===== src/rtl/rename_pkg.sv =====
`default_nettype none
// ============================================================================
//  Module      : rename_pkg
//  Description : Shared constants, FSM encoding and bank-index helper for the
//                rename freelist allocation controller.
//  Revision    : 1.0 - initial release
// ============================================================================
package rename_pkg;

    localparam int NBANK = 4;
    localparam int PREGW = 7;
    localparam int BANKW = $clog2(NBANK);

    localparam logic [1:0] ST_RUN     = 2'd0;
    localparam logic [1:0] ST_FLUSH   = 2'd1;
    localparam logic [1:0] ST_RECOVER = 2'd2;

    // A physical tag lives in the bank selected by its low index bits.
    function automatic logic [BANKW-1:0] bank_of(input logic [PREGW-1:0] preg);
        return preg[BANKW-1:0];
    endfunction

endpackage
`default_nettype wire


===== src/rtl/rename_alloc_ctrl_rr_pick2.sv =====
`default_nettype none
// ============================================================================
//  Module      : rr_pick2
//  Description : Round-robin scan of a bank empty mask from a start pointer,
//                returning the first and second non-empty banks.
//  Revision    : 1.0 - initial release
// ============================================================================
module rr_pick2 #(
    parameter int NBANK = 4,
    parameter int BW    = $clog2(NBANK)
) (
    input  logic [NBANK-1:0] i_empty,
    input  logic [BW-1:0]    i_start,
    output logic             o_first_vld,
    output logic [BW-1:0]    o_first_idx,
    output logic             o_second_vld,
    output logic [BW-1:0]    o_second_idx
);

    logic [BW-1:0] w_idx;

    // Walk banks start, start+1, ... (wrapping); take the first two non-empty.
    always_comb begin
        o_first_vld  = 1'b0;
        o_first_idx  = '0;
        o_second_vld = 1'b0;
        o_second_idx = '0;
        w_idx        = '0;
        for (int k = 0; k < NBANK; k++) begin
            w_idx = i_start + BW'(k);
            if (!i_empty[w_idx]) begin
                if (!o_first_vld) begin
                    o_first_vld = 1'b1;
                    o_first_idx = w_idx;
                end else if (!o_second_vld) begin
                    o_second_vld = 1'b1;
                    o_second_idx = w_idx;
                end
            end
        end
    end

endmodule
`default_nettype wire


===== src/rtl/rename_alloc_ctrl.sv =====
`default_nettype none
// ============================================================================
//  Module      : rename_alloc_ctrl
//  Description : Shares four rename freelist banks between two rename lanes:
//                round-robin allocation from distinct banks, commit release
//                routing to the owning bank, and flush/clean/settle recovery.
//  Revision    : 1.0 - initial release
// ============================================================================
module rename_alloc_ctrl
    import rename_pkg::*;
#(
    parameter int NBANK      = rename_pkg::NBANK,
    parameter int PREGW      = rename_pkg::PREGW,
    parameter int FLUSH_WAIT = 2
) (
    input  logic                   Clk,
    input  logic                   Rest,
    input  logic [1:0]             AllocReq,
    output logic [1:0]             AllocGnt,
    output logic [2*PREGW-1:0]     AllocPreg,
    output logic                   AllocStall,
    input  logic [NBANK*PREGW-1:0] BankPreOut,
    input  logic [NBANK-1:0]       BankEmpty,
    output logic [NBANK-1:0]       BankRable,
    input  logic [1:0]             RelValid,
    input  logic [2*PREGW-1:0]     RelPreg,
    output logic [1:0]             RelReady,
    output logic [NBANK-1:0]       BankWable,
    output logic [NBANK*PREGW-1:0] BankDin,
    input  logic                   FlushReq,
    output logic [NBANK-1:0]       BankClean,
    output logic                   Busy
);

    localparam int c_BW    = $clog2(NBANK);
    localparam int c_WAITW = (FLUSH_WAIT > 0) ? $clog2(FLUSH_WAIT + 1) : 1;
    localparam logic [c_WAITW-1:0] c_WAIT_INIT = c_WAITW'(FLUSH_WAIT);

    logic [1:0]         r_state;
    logic [1:0]         w_state_nxt;
    logic [c_BW-1:0]    r_rr_ptr;
    logic [c_BW-1:0]    w_rr_nxt;
    logic [c_WAITW-1:0] r_wait_cnt;
    logic [c_WAITW-1:0] w_wait_nxt;

    logic               w_run;
    logic               w_flush;
    logic               w_first_vld;
    logic [c_BW-1:0]    w_first_idx;
    logic               w_second_vld;
    logic [c_BW-1:0]    w_second_idx;
    logic [1:0]         w_gnt;
    logic [c_BW-1:0]    w_lane_bank [2];
    logic [c_BW-1:0]    w_rel_bank  [2];
    logic [1:0]         w_rel_acc;

    // Outputs are gated by Rest so they drop as soon as reset is asserted.
    assign w_run   = (r_state == ST_RUN)   && !Rest;
    assign w_flush = (r_state == ST_FLUSH) && !Rest;

    rr_pick2 #(
        .NBANK (NBANK),
        .BW    (c_BW)
    ) u_pick (
        .i_empty      (BankEmpty),
        .i_start      (r_rr_ptr),
        .o_first_vld  (w_first_vld),
        .o_first_idx  (w_first_idx),
        .o_second_vld (w_second_vld),
        .o_second_idx (w_second_idx)
    );

    // Lane grants: an idle lane 0 hands its scan slot to lane 1 (in-order rule).
    always_comb begin
        w_gnt          = 2'b00;
        w_lane_bank[0] = w_first_idx;
        w_lane_bank[1] = AllocReq[0] ? w_second_idx : w_first_idx;
        if (w_run) begin
            if (AllocReq[0]) begin
                w_gnt[0] = w_first_vld;
                w_gnt[1] = AllocReq[1] && w_first_vld && w_second_vld;
            end else begin
                w_gnt[1] = AllocReq[1] && w_first_vld;
            end
        end
    end

    // Pop strobes and tag muxing for the granted lanes.
    always_comb begin
        AllocGnt  = w_gnt;
        AllocPreg = '0;
        BankRable = '0;
        for (int l = 0; l < 2; l++) begin
            if (w_gnt[l]) begin
                BankRable[w_lane_bank[l]]       = 1'b1;
                AllocPreg[l*PREGW +: PREGW]     = BankPreOut[w_lane_bank[l]*PREGW +: PREGW];
            end
        end
        AllocStall = !Rest && (|(AllocReq & ~w_gnt));
    end

    // Release routing: lane 1 yields when lane 0 hits the same bank.
    always_comb begin
        for (int l = 0; l < 2; l++) begin
            w_rel_bank[l] = bank_of(RelPreg[l*PREGW +: PREGW]);
        end
        RelReady[0] = w_run;
        RelReady[1] = w_run && !(RelValid[0] && (w_rel_bank[0] == w_rel_bank[1]));
        w_rel_acc   = RelValid & RelReady;
        BankWable   = '0;
        BankDin     = '0;
        for (int l = 0; l < 2; l++) begin
            if (w_rel_acc[l]) begin
                BankWable[w_rel_bank[l]]               = 1'b1;
                BankDin[w_rel_bank[l]*PREGW +: PREGW]  = RelPreg[l*PREGW +: PREGW];
            end
        end
    end

    // Flush status outputs.
    always_comb begin
        BankClean = {NBANK{w_flush}};
        Busy      = (r_state != ST_RUN) && !Rest;
    end

    // Next-state, settle counter and round-robin pointer.
    always_comb begin
        w_state_nxt = r_state;
        w_wait_nxt  = r_wait_cnt;
        w_rr_nxt    = r_rr_ptr;
        if (w_gnt[1]) begin
            w_rr_nxt = w_lane_bank[1] + c_BW'(1);
        end else if (w_gnt[0]) begin
            w_rr_nxt = w_lane_bank[0] + c_BW'(1);
        end
        case (r_state)
            ST_RUN: begin
                if (FlushReq) begin
                    w_state_nxt = ST_FLUSH;
                end
            end
            ST_FLUSH: begin
                w_rr_nxt    = '0;
                w_wait_nxt  = c_WAIT_INIT;
                w_state_nxt = (FLUSH_WAIT == 0) ? ST_RUN : ST_RECOVER;
            end
            ST_RECOVER: begin
                if (r_wait_cnt != '0) begin
                    w_wait_nxt = r_wait_cnt - c_WAITW'(1);
                end
                if (FlushReq) begin
                    w_state_nxt = ST_FLUSH;
                end else if (r_wait_cnt <= c_WAITW'(1)) begin
                    w_state_nxt = ST_RUN;
                end
            end
            default: begin
                w_state_nxt = ST_RUN;
            end
        endcase
    end

    // State register.
    always_ff @(posedge Clk or posedge Rest) begin
        if (Rest) begin
            r_state    <= ST_RUN;
            r_rr_ptr   <= '0;
            r_wait_cnt <= '0;
        end else begin
            r_state    <= w_state_nxt;
            r_rr_ptr   <= w_rr_nxt;
            r_wait_cnt <= w_wait_nxt;
        end
    end

endmodule
`default_nettype wire


===== config.mk =====
export PLATFORM = ihp-sg13g2
export DESIGN_NAME = rename_alloc_ctrl
export DESIGN_NICKNAME = d
export VERILOG_FILES = /design/src/rtl/rename_pkg.sv /design/src/rtl/rename_alloc_ctrl_rr_pick2.sv /design/src/rtl/rename_alloc_ctrl.sv
export SDC_FILE = /design/constraint.sdc
export NUM_CORES = 1
export LEC_CHECK = 0
export ABC_AREA = 1
export BUFFER_PORTS_ARGS = -buffer_cell sg13g2_buf_2
export CORE_ASPECT_RATIO = 0.75
export CORE_MARGIN = 30
export CORE_UTILIZATION = 50
export DETAILED_ROUTE_END_ITERATION = 7
export GPL_ROUTABILITY_DRIVEN = 1
export PLACE_DENSITY_LB_ADDON = 0.3
export SLEW_MARGIN = 20
export SYNTH_ARGS = -nofsm -noshare
export SYNTH_HDL_FRONTEND = slang
export SYNTH_SLANG_ARGS = --single-unit

===== constraint.sdc =====
create_clock -name Clk -period 2.5 [get_ports Clk]
set_input_delay 0.5 -clock Clk [delete_from_list [all_inputs] [get_ports Clk]]
set_output_delay 0.5 -clock Clk [all_outputs]
set_load 0.05 [all_outputs]

* Word level (Yosys, flattened, before mapping)
Index checks and enable logic that the tools add are counted.
** Cells by class
- Add/sub/neg operators :: 8
- $mul :: 4
- Magnitude comparators :: 13
- Equal/unequal tests :: 6
- Shift operators :: 6
- Muxes and demuxes :: 63
- Bitwise logic cells :: 6
- Reduce and logical (&&, ||, !) cells :: 22
** Operators by type and width (count)
- negation 5 -> 34 bit :: 2
- variable shift 7 x 34 -> 28 bit (first input constant) :: 2
- indexed part select 7 x 34 -> 28 bit :: 2
- 2-to-1 mux 28 bit :: 2
- indexed part select 28 x 6 -> 7 bit :: 2
- 2-to-1 mux 2 bit :: 24
- AND 28 bit :: 1
- bitwise mux 28 bit :: 1
- less-than comparator 2 x 3 -> 1 bit (second input constant) :: 8
- multiplier 2 x 3 -> 5 bit (second input constant) :: 4
- 2-to-1 mux 1 bit :: 20
- 2-to-1 mux 4 bit :: 4
- 2-to-1 mux 7 bit :: 2
- logical AND 1 bit :: 12
- binary-select mux 1 bit (select 2 bit) :: 4
- demux 1 bit (select 2 bit) :: 4
- >= comparator 2 x 1 -> 1 bit (second input constant) :: 4
- bitwise OR 4 bit :: 2
- adder 2 x 1 -> 2 bit (second input constant) :: 3
- one-hot mux 2 bit (3 select lines) :: 1
- nonzero test 2 bit :: 3
- adder 2 bit (second input constant) :: 2
- AND 2 bit :: 2
- != test 2 bit (second input constant) :: 2
- 13 further kinds :: 15
** Storage, ports and cells
- Register bits :: 6

* Logic depth before layout (Yosys ltp)
- Depth after elaboration :: 17
- Depth in mapped cells :: 18
- Depth with buffers taken out :: 17

* Modules after synthesis
A second synthesis with hierarchy kept.
** Second synthesis, totals
- Cell total of the unflattened synthesis :: 305
- Area total of the unflattened synthesis :: 2876.5 µm²
** Modules (own cells, without submodules)
- rename_alloc_ctrl :: instances 1, cells each 233, area each 2236.1 µm², seq. area each 293.9 µm²
- rr_pick2 :: instances 1, cells each 72, area each 640.5 µm², seq. area each 0.0 µm²

* Worst setup path before layout
Ideal clock, no wire load.
- Path kind :: in2out
- Start point :: in BankEmpty[3]
- End point :: out BankRable[0]
- Arrival :: 2.180 ns
- Setup slack :: -0.180 ns
- Stages on the path :: 9
- Buffers on the path :: 0
- Cell sequence :: nand2_1 nand2_1 nand2_1 nand2_1 nand2_2 nor3_2 nor3_1 inv_2 o21ai_1
** On the way
- Elaborated cells on any way between the ends :: 52
- Those cells by class :: order compare (4); mux (43); bitwise (1); reduce/logical (4)
** RTL lines
- start, declared :: line rename_alloc_ctrl.sv:23 : input logic [NBANK-1:0] BankEmpty,
- binary-select mux 1 bit (select 2 bit) :: line rename_alloc_ctrl_rr_pick2.sv:31 : if (!i_empty[w_idx]) begin
- 2-to-1 mux 1 bit (not written as such) :: line rename_alloc_ctrl_rr_pick2.sv:31
- 2-to-1 mux 1 bit :: line rename_alloc_ctrl_rr_pick2.sv:31
- 2-to-1 mux 1 bit :: line rename_alloc_ctrl_rr_pick2.sv:32 : if (!o_first_vld) begin
- 2-to-1 mux 1 bit (2 in a row) :: line rename_alloc_ctrl_rr_pick2.sv:31
- 2-to-1 mux 1 bit (*) :: line rename_alloc_ctrl_rr_pick2.sv:31
- 2-to-1 mux 1 bit (*) :: line rename_alloc_ctrl.sv:79 : if (AllocReq[0]) begin
- 2-to-1 mux 2 bit (*) :: line rename_alloc_ctrl.sv:78 : if (w_run) begin
- net AllocGnt[0] :: line rename_alloc_ctrl.sv:19 : output logic [1:0] AllocGnt,
- 2-to-1 mux 4 bit (*) :: line rename_alloc_ctrl.sv:94 : if (w_gnt[l]) begin
- bitwise OR 4 bit (no line)
- 2-to-1 mux 4 bit (*) :: line rename_alloc_ctrl.sv:94
- end, declared :: line rename_alloc_ctrl.sv:24 : output logic [NBANK-1:0] BankRable,
The timed path passes the listed nets; every way through them passes the cells marked *. The select of a mux whose other input is x is not followed.

* Worst setup path after layout
- Start point :: in BankEmpty[3]
- End point :: out AllocPreg[8]
** On the way
- Longest elaborated chain between the ends :: 14
- Elaborated cells on any way between the ends :: 41
- Those cells by class :: mul (1); shift (1); mux (37); reduce/logical (2)
** RTL lines
- binary-select mux 1 bit (select 2 bit) :: line rename_alloc_ctrl_rr_pick2.sv:31
- 2-to-1 mux 1 bit (not written as such) :: line rename_alloc_ctrl_rr_pick2.sv:31
- 2-to-1 mux 2 bit or 2-to-1 mux 1 bit (tied branches) :: line rename_alloc_ctrl_rr_pick2.sv:32, rename_alloc_ctrl_rr_pick2.sv:31
- 2-to-1 mux 2 bit (tied with other cells) :: line rename_alloc_ctrl_rr_pick2.sv:31
- 2-to-1 mux 2 bit or 2-to-1 mux 1 bit (tied branches) :: line rename_alloc_ctrl_rr_pick2.sv:35, rename_alloc_ctrl_rr_pick2.sv:31
- 2-to-1 mux 2 bit or 2-to-1 mux 1 bit (tied branches) :: line rename_alloc_ctrl_rr_pick2.sv:32
- 2-to-1 mux 2 bit or 2-to-1 mux 1 bit (tied branches) :: line rename_alloc_ctrl_rr_pick2.sv:31
- 2-to-1 mux 2 bit :: line rename_alloc_ctrl_rr_pick2.sv:35 : end else if (!o_second_vld) begin
- 2-to-1 mux 2 bit :: line rename_alloc_ctrl_rr_pick2.sv:32
- 2-to-1 mux 2 bit :: line rename_alloc_ctrl_rr_pick2.sv:31
- 2-to-1 mux 2 bit :: line rename_alloc_ctrl.sv:77 : w_lane_bank[1] = AllocReq[0] ? w_second_idx : w_first_idx;
- multiplier 2 x 3 -> 5 bit :: line rename_alloc_ctrl.sv:96 : AllocPreg[l*PREGW +: PREGW] = BankPreOut[w_lane_bank[l]*PREGW +: PREGW];
- indexed part select 28 x 6 -> 7 bit :: line rename_alloc_ctrl.sv:96
- 2-to-1 mux 7 bit (*) :: line rename_alloc_ctrl.sv:94
- end, declared :: line rename_alloc_ctrl.sv:20 : output logic [2*PREGW-1:0] AllocPreg,
Every way passes the cells marked *; elsewhere a longest branch is shown, timed or not. The select of a mux whose other input is x is not followed.

==> flow_metrics.env <==
export IMPL_wl_per_cell_um=24.09
export IMPL_die_area_um2=19390
export IMPL_die_height_um=128.3
export IMPL_cts_sinks=6
export IMPL_hold_path_startpoint="r_state[0]$_DFFE_PP0P_"
export IMPL_hp_class="reg2reg"
export IMPL_cpPeakStageDelay_ps=150
export IMPL_dieWidth_um=151.1
export IMPL_area_delta_synth_final_pct=37.14
export IMPL_antenna_found_initial=0
export IMPL_layout_cells_most_common="nand2_1"
export IMPL_finalPower_w=0.001936
export IMPL_ant_nets=0
export IMPL_placed_cell_area_um2=3974
export IMPL_antennaDiodeCount=0
export IMPL_metal4_length_um=440
export IMPL_slew_headroom=0.8902
export IMPL_startpoint_type="primary input"
export IMPL_setup_viol=0
export IMPL_crit_fanout=8
export IMPL_yosysTopAreaCellShare=0.2683
export IMPL_yosysWarnings=1
export IMPL_io_buffers=108
export IMPL_mostFrequentLayoutCells="108 x nand2_1, 105 x buf_2, 45 x nand3_1, 41 x inv_1, 28 x o21ai_1"
export IMPL_drv_cap=0
export IMPL_path_cells="buf_2 -> nand2_2 -> nand2_1 -> nand2_1 -> nand2_2 -> nand2_2 -> nor3_2 -> inv_1 -> nand3_1 -> nand2_2 -> inv_4 -> buf_2 -> nand3_1 -> nand2_1 -> nor2_1 -> nor2_1 -> buf_2"
export IMPL_final_layout_size_suffix_gt1_frac=0.3326
export IMPL_grt_pass1_vias=2427
export IMPL_cp_end_kind="primary output"
export IMPL_hold_viol=0
export IMPL_setup_slack_ps=61.97
export IMPL_maxSlewViolCount=0
export IMPL_metal3WireLength_um=5179
export IMPL_finClkSkew_ps=2.369
export IMPL_reg2reg_from="r_rr_ptr[0]$_DFFE_PP0P_"
export IMPL_powerDensity_nw_per_um2=453.6
export IMPL_fin_crit_sh=0.9752
export IMPL_clkLatencyLatePin_ps=160
export IMPL_synth_main_ff_cell="dfrbpq_1"
export IMPL_clock_fmax_mhz=410.2
export IMPL_synth_top_cell_by_area="nand2_1"
export IMPL_final_util=0.6914
export IMPL_path_clk_slew_ps=30
export IMPL_initial_utilization=0.5041
export IMPL_design_area_um2=4267
export IMPL_avgSynthCellArea_um2=9.019
export IMPL_dpl_hpwl_um=9360
export IMPL_cp_arrival_ps=1940
export IMPL_fillers=357
export IMPL_firstDrtPassIters=4
export IMPL_critPathMostFrequentCell="nand2_2"
export IMPL_slowest_stage="nor3_2"
export IMPL_status="completed"
export IMPL_finalNetCount=521
export IMPL_whs_ps=276.0
export IMPL_grt_use_total=0.07019
export IMPL_regToRegEndpoint="r_rr_ptr[0]$_DFFE_PP0P_"
export IMPL_grt_max_degree=9
export IMPL_r2r_cells=13
export IMPL_dp_slack_ps=26.00
export IMPL_tightest_slew_ps=275.4
export IMPL_core_area_um2=6173
export IMPL_synth_area_leaders="nand2_1 27%, nand3_1 13%, dfrbpq_1 9.4%, o21ai_1 8.2%, inv_1 7.3%"
export IMPL_syn_area_um2=3112
export IMPL_drtIter0Drc=204
export IMPL_io_pins=113
export IMPL_gp_congestion=0.6065
export IMPL_irDropWorstVdd_mv=11.71
export IMPL_cts_buffers=3
export IMPL_cts_max_path_buffers=2
export IMPL_synth_seq_cells=6
export IMPL_min_path_cells=1
export IMPL_cts_root_buf="buf_4"
export IMPL_tap_cells=0
export IMPL_static_leakage_power_nw=144.4
export IMPL_vias=2562
export IMPL_drv_fanout=0
export IMPL_critical_path_class="in2out"
export IMPL_grt_pass1_wl_um=15510
export IMPL_via_per_inst=5.498
export IMPL_syn_inst=345
export IMPL_h_tree_depth=1
export IMPL_post_synth_num_cell_types=26
export IMPL_r2r_slack_ps=800
export IMPL_hold_end="r_state[0]$_DFFE_PP0P_"
export IMPL_core_rowCount=18
export IMPL_gr_total_overflow=0
export IMPL_drc_errors=0
export IMPL_cts_tree="built"
export IMPL_rsz0062_at_grt="true"
export IMPL_worstPathRequired_ps=2000
export IMPL_wl_um=11220
export IMPL_min_period_ps=2438
export IMPL_wl_metal2_um=5598
export IMPL_ys_seq_area_frac=0.09447
-- area by class of cell --
class	count	area, um^2	area share
Timing Repair Buffer	135	1301	0.3048
Inverter	47	274.0	0.06420
Clock buffer	3	43.55	0.01020
Multi-Input combinational cell	271	2324	0.5446
Tie cell	4	29.03	0.006803
Sequential cell	6	295.7	0.06930
-- sequential cells by signal, indices dropped and copies added, names as in the netlist --
register	cells
r_wait_cnt	2
r_state	2
r_rr_ptr	2
-- cell families (layout without fill, tap and decap cells) --
group,count (synthesis),after routing,synth area share
xor gates and xnor gates,2,2,0.009331
other,1,4,0.002333
and+or+nand+nor,215,215,0.5575
AOI/OAI and AO/OA,54,54,0.1643
buffers and inverters,67,185,0.1720
DFF,6,6,0.09447
-- synth_stat cells, types with 3 or more instances --
cell	instances
a21oi_1	14
a22oi_1	12
and2_1	3
buf_1	13
buf_8	4
dfrbpq_1	6
inv_1	42
inv_2	3
nand2_1	115
nand2_2	10
nand3_1	45
nor2_1	27
nor2_2	4
nor3_1	4
o21ai_1	28
-- report_power, final --
group / switching [W] / internal, W / total [W]
clock: 0.0000228 / 0.0000437 / 0.0000666
sequential: 0.0000254 / 0.000173 / 0.000198
combinational: 0.00107 / 0.000596 / 0.00167
total: 0.00112 / 0.000812 / 0.00194
-- worst max-delay path: cells and delay by family --
family,cells,cell delay [ps]
buffers and inverters,5,480
and+or+nand+nor,12,950
-- how the worst max path moves through the flow --
stage / cells past startpoint / start / slack (ps) / end
after CTS: 17 / r_rr_ptr[0]$_DFFE_PP0P_ / 20 / AllocPreg[9]
after floorplan: 8 / Rest / 60 / BankDin[22]
after global routing: 14 / r_rr_ptr[1]$_DFFE_PP0P_ / -40 / AllocPreg[0]
final: 17 / BankEmpty[3] / 60 / AllocPreg[8]
after detailed placement: 17 / BankEmpty[3] / 30 / AllocPreg[9]
after global placement: 15 / BankEmpty[3] / 50 / AllocPreg[0]
-- through the flow --
step           cells  TNS, ps
2_1_floorplan    348        0
3_3_place_gp     450        0
3_5_place_dp     450        0
4_1_cts          453        0
5_1_grt          466   -395.1
6_report         466        0
-- per-layer routing --
metal   part of all wire  track usage  up-vias
Metal1                 -            -     1338
Metal2              0.50       0.1677     1127
Metal3              0.46       0.1168       95
Metal4             0.039     0.002172        2
Metal5           0.00053            0        -
-- what timing repair did --
| action | CTS | global route |
|---|---|---|
| pin swaps | 0 | 9 |
| gates resized for setup | 1 | 29 |
| hold buffers | 0 | 0 |
| setup endpoints to repair | 7 | 19 |
| setup buffers | 0 | 13 |
Power figures use the tool's default switching activity.
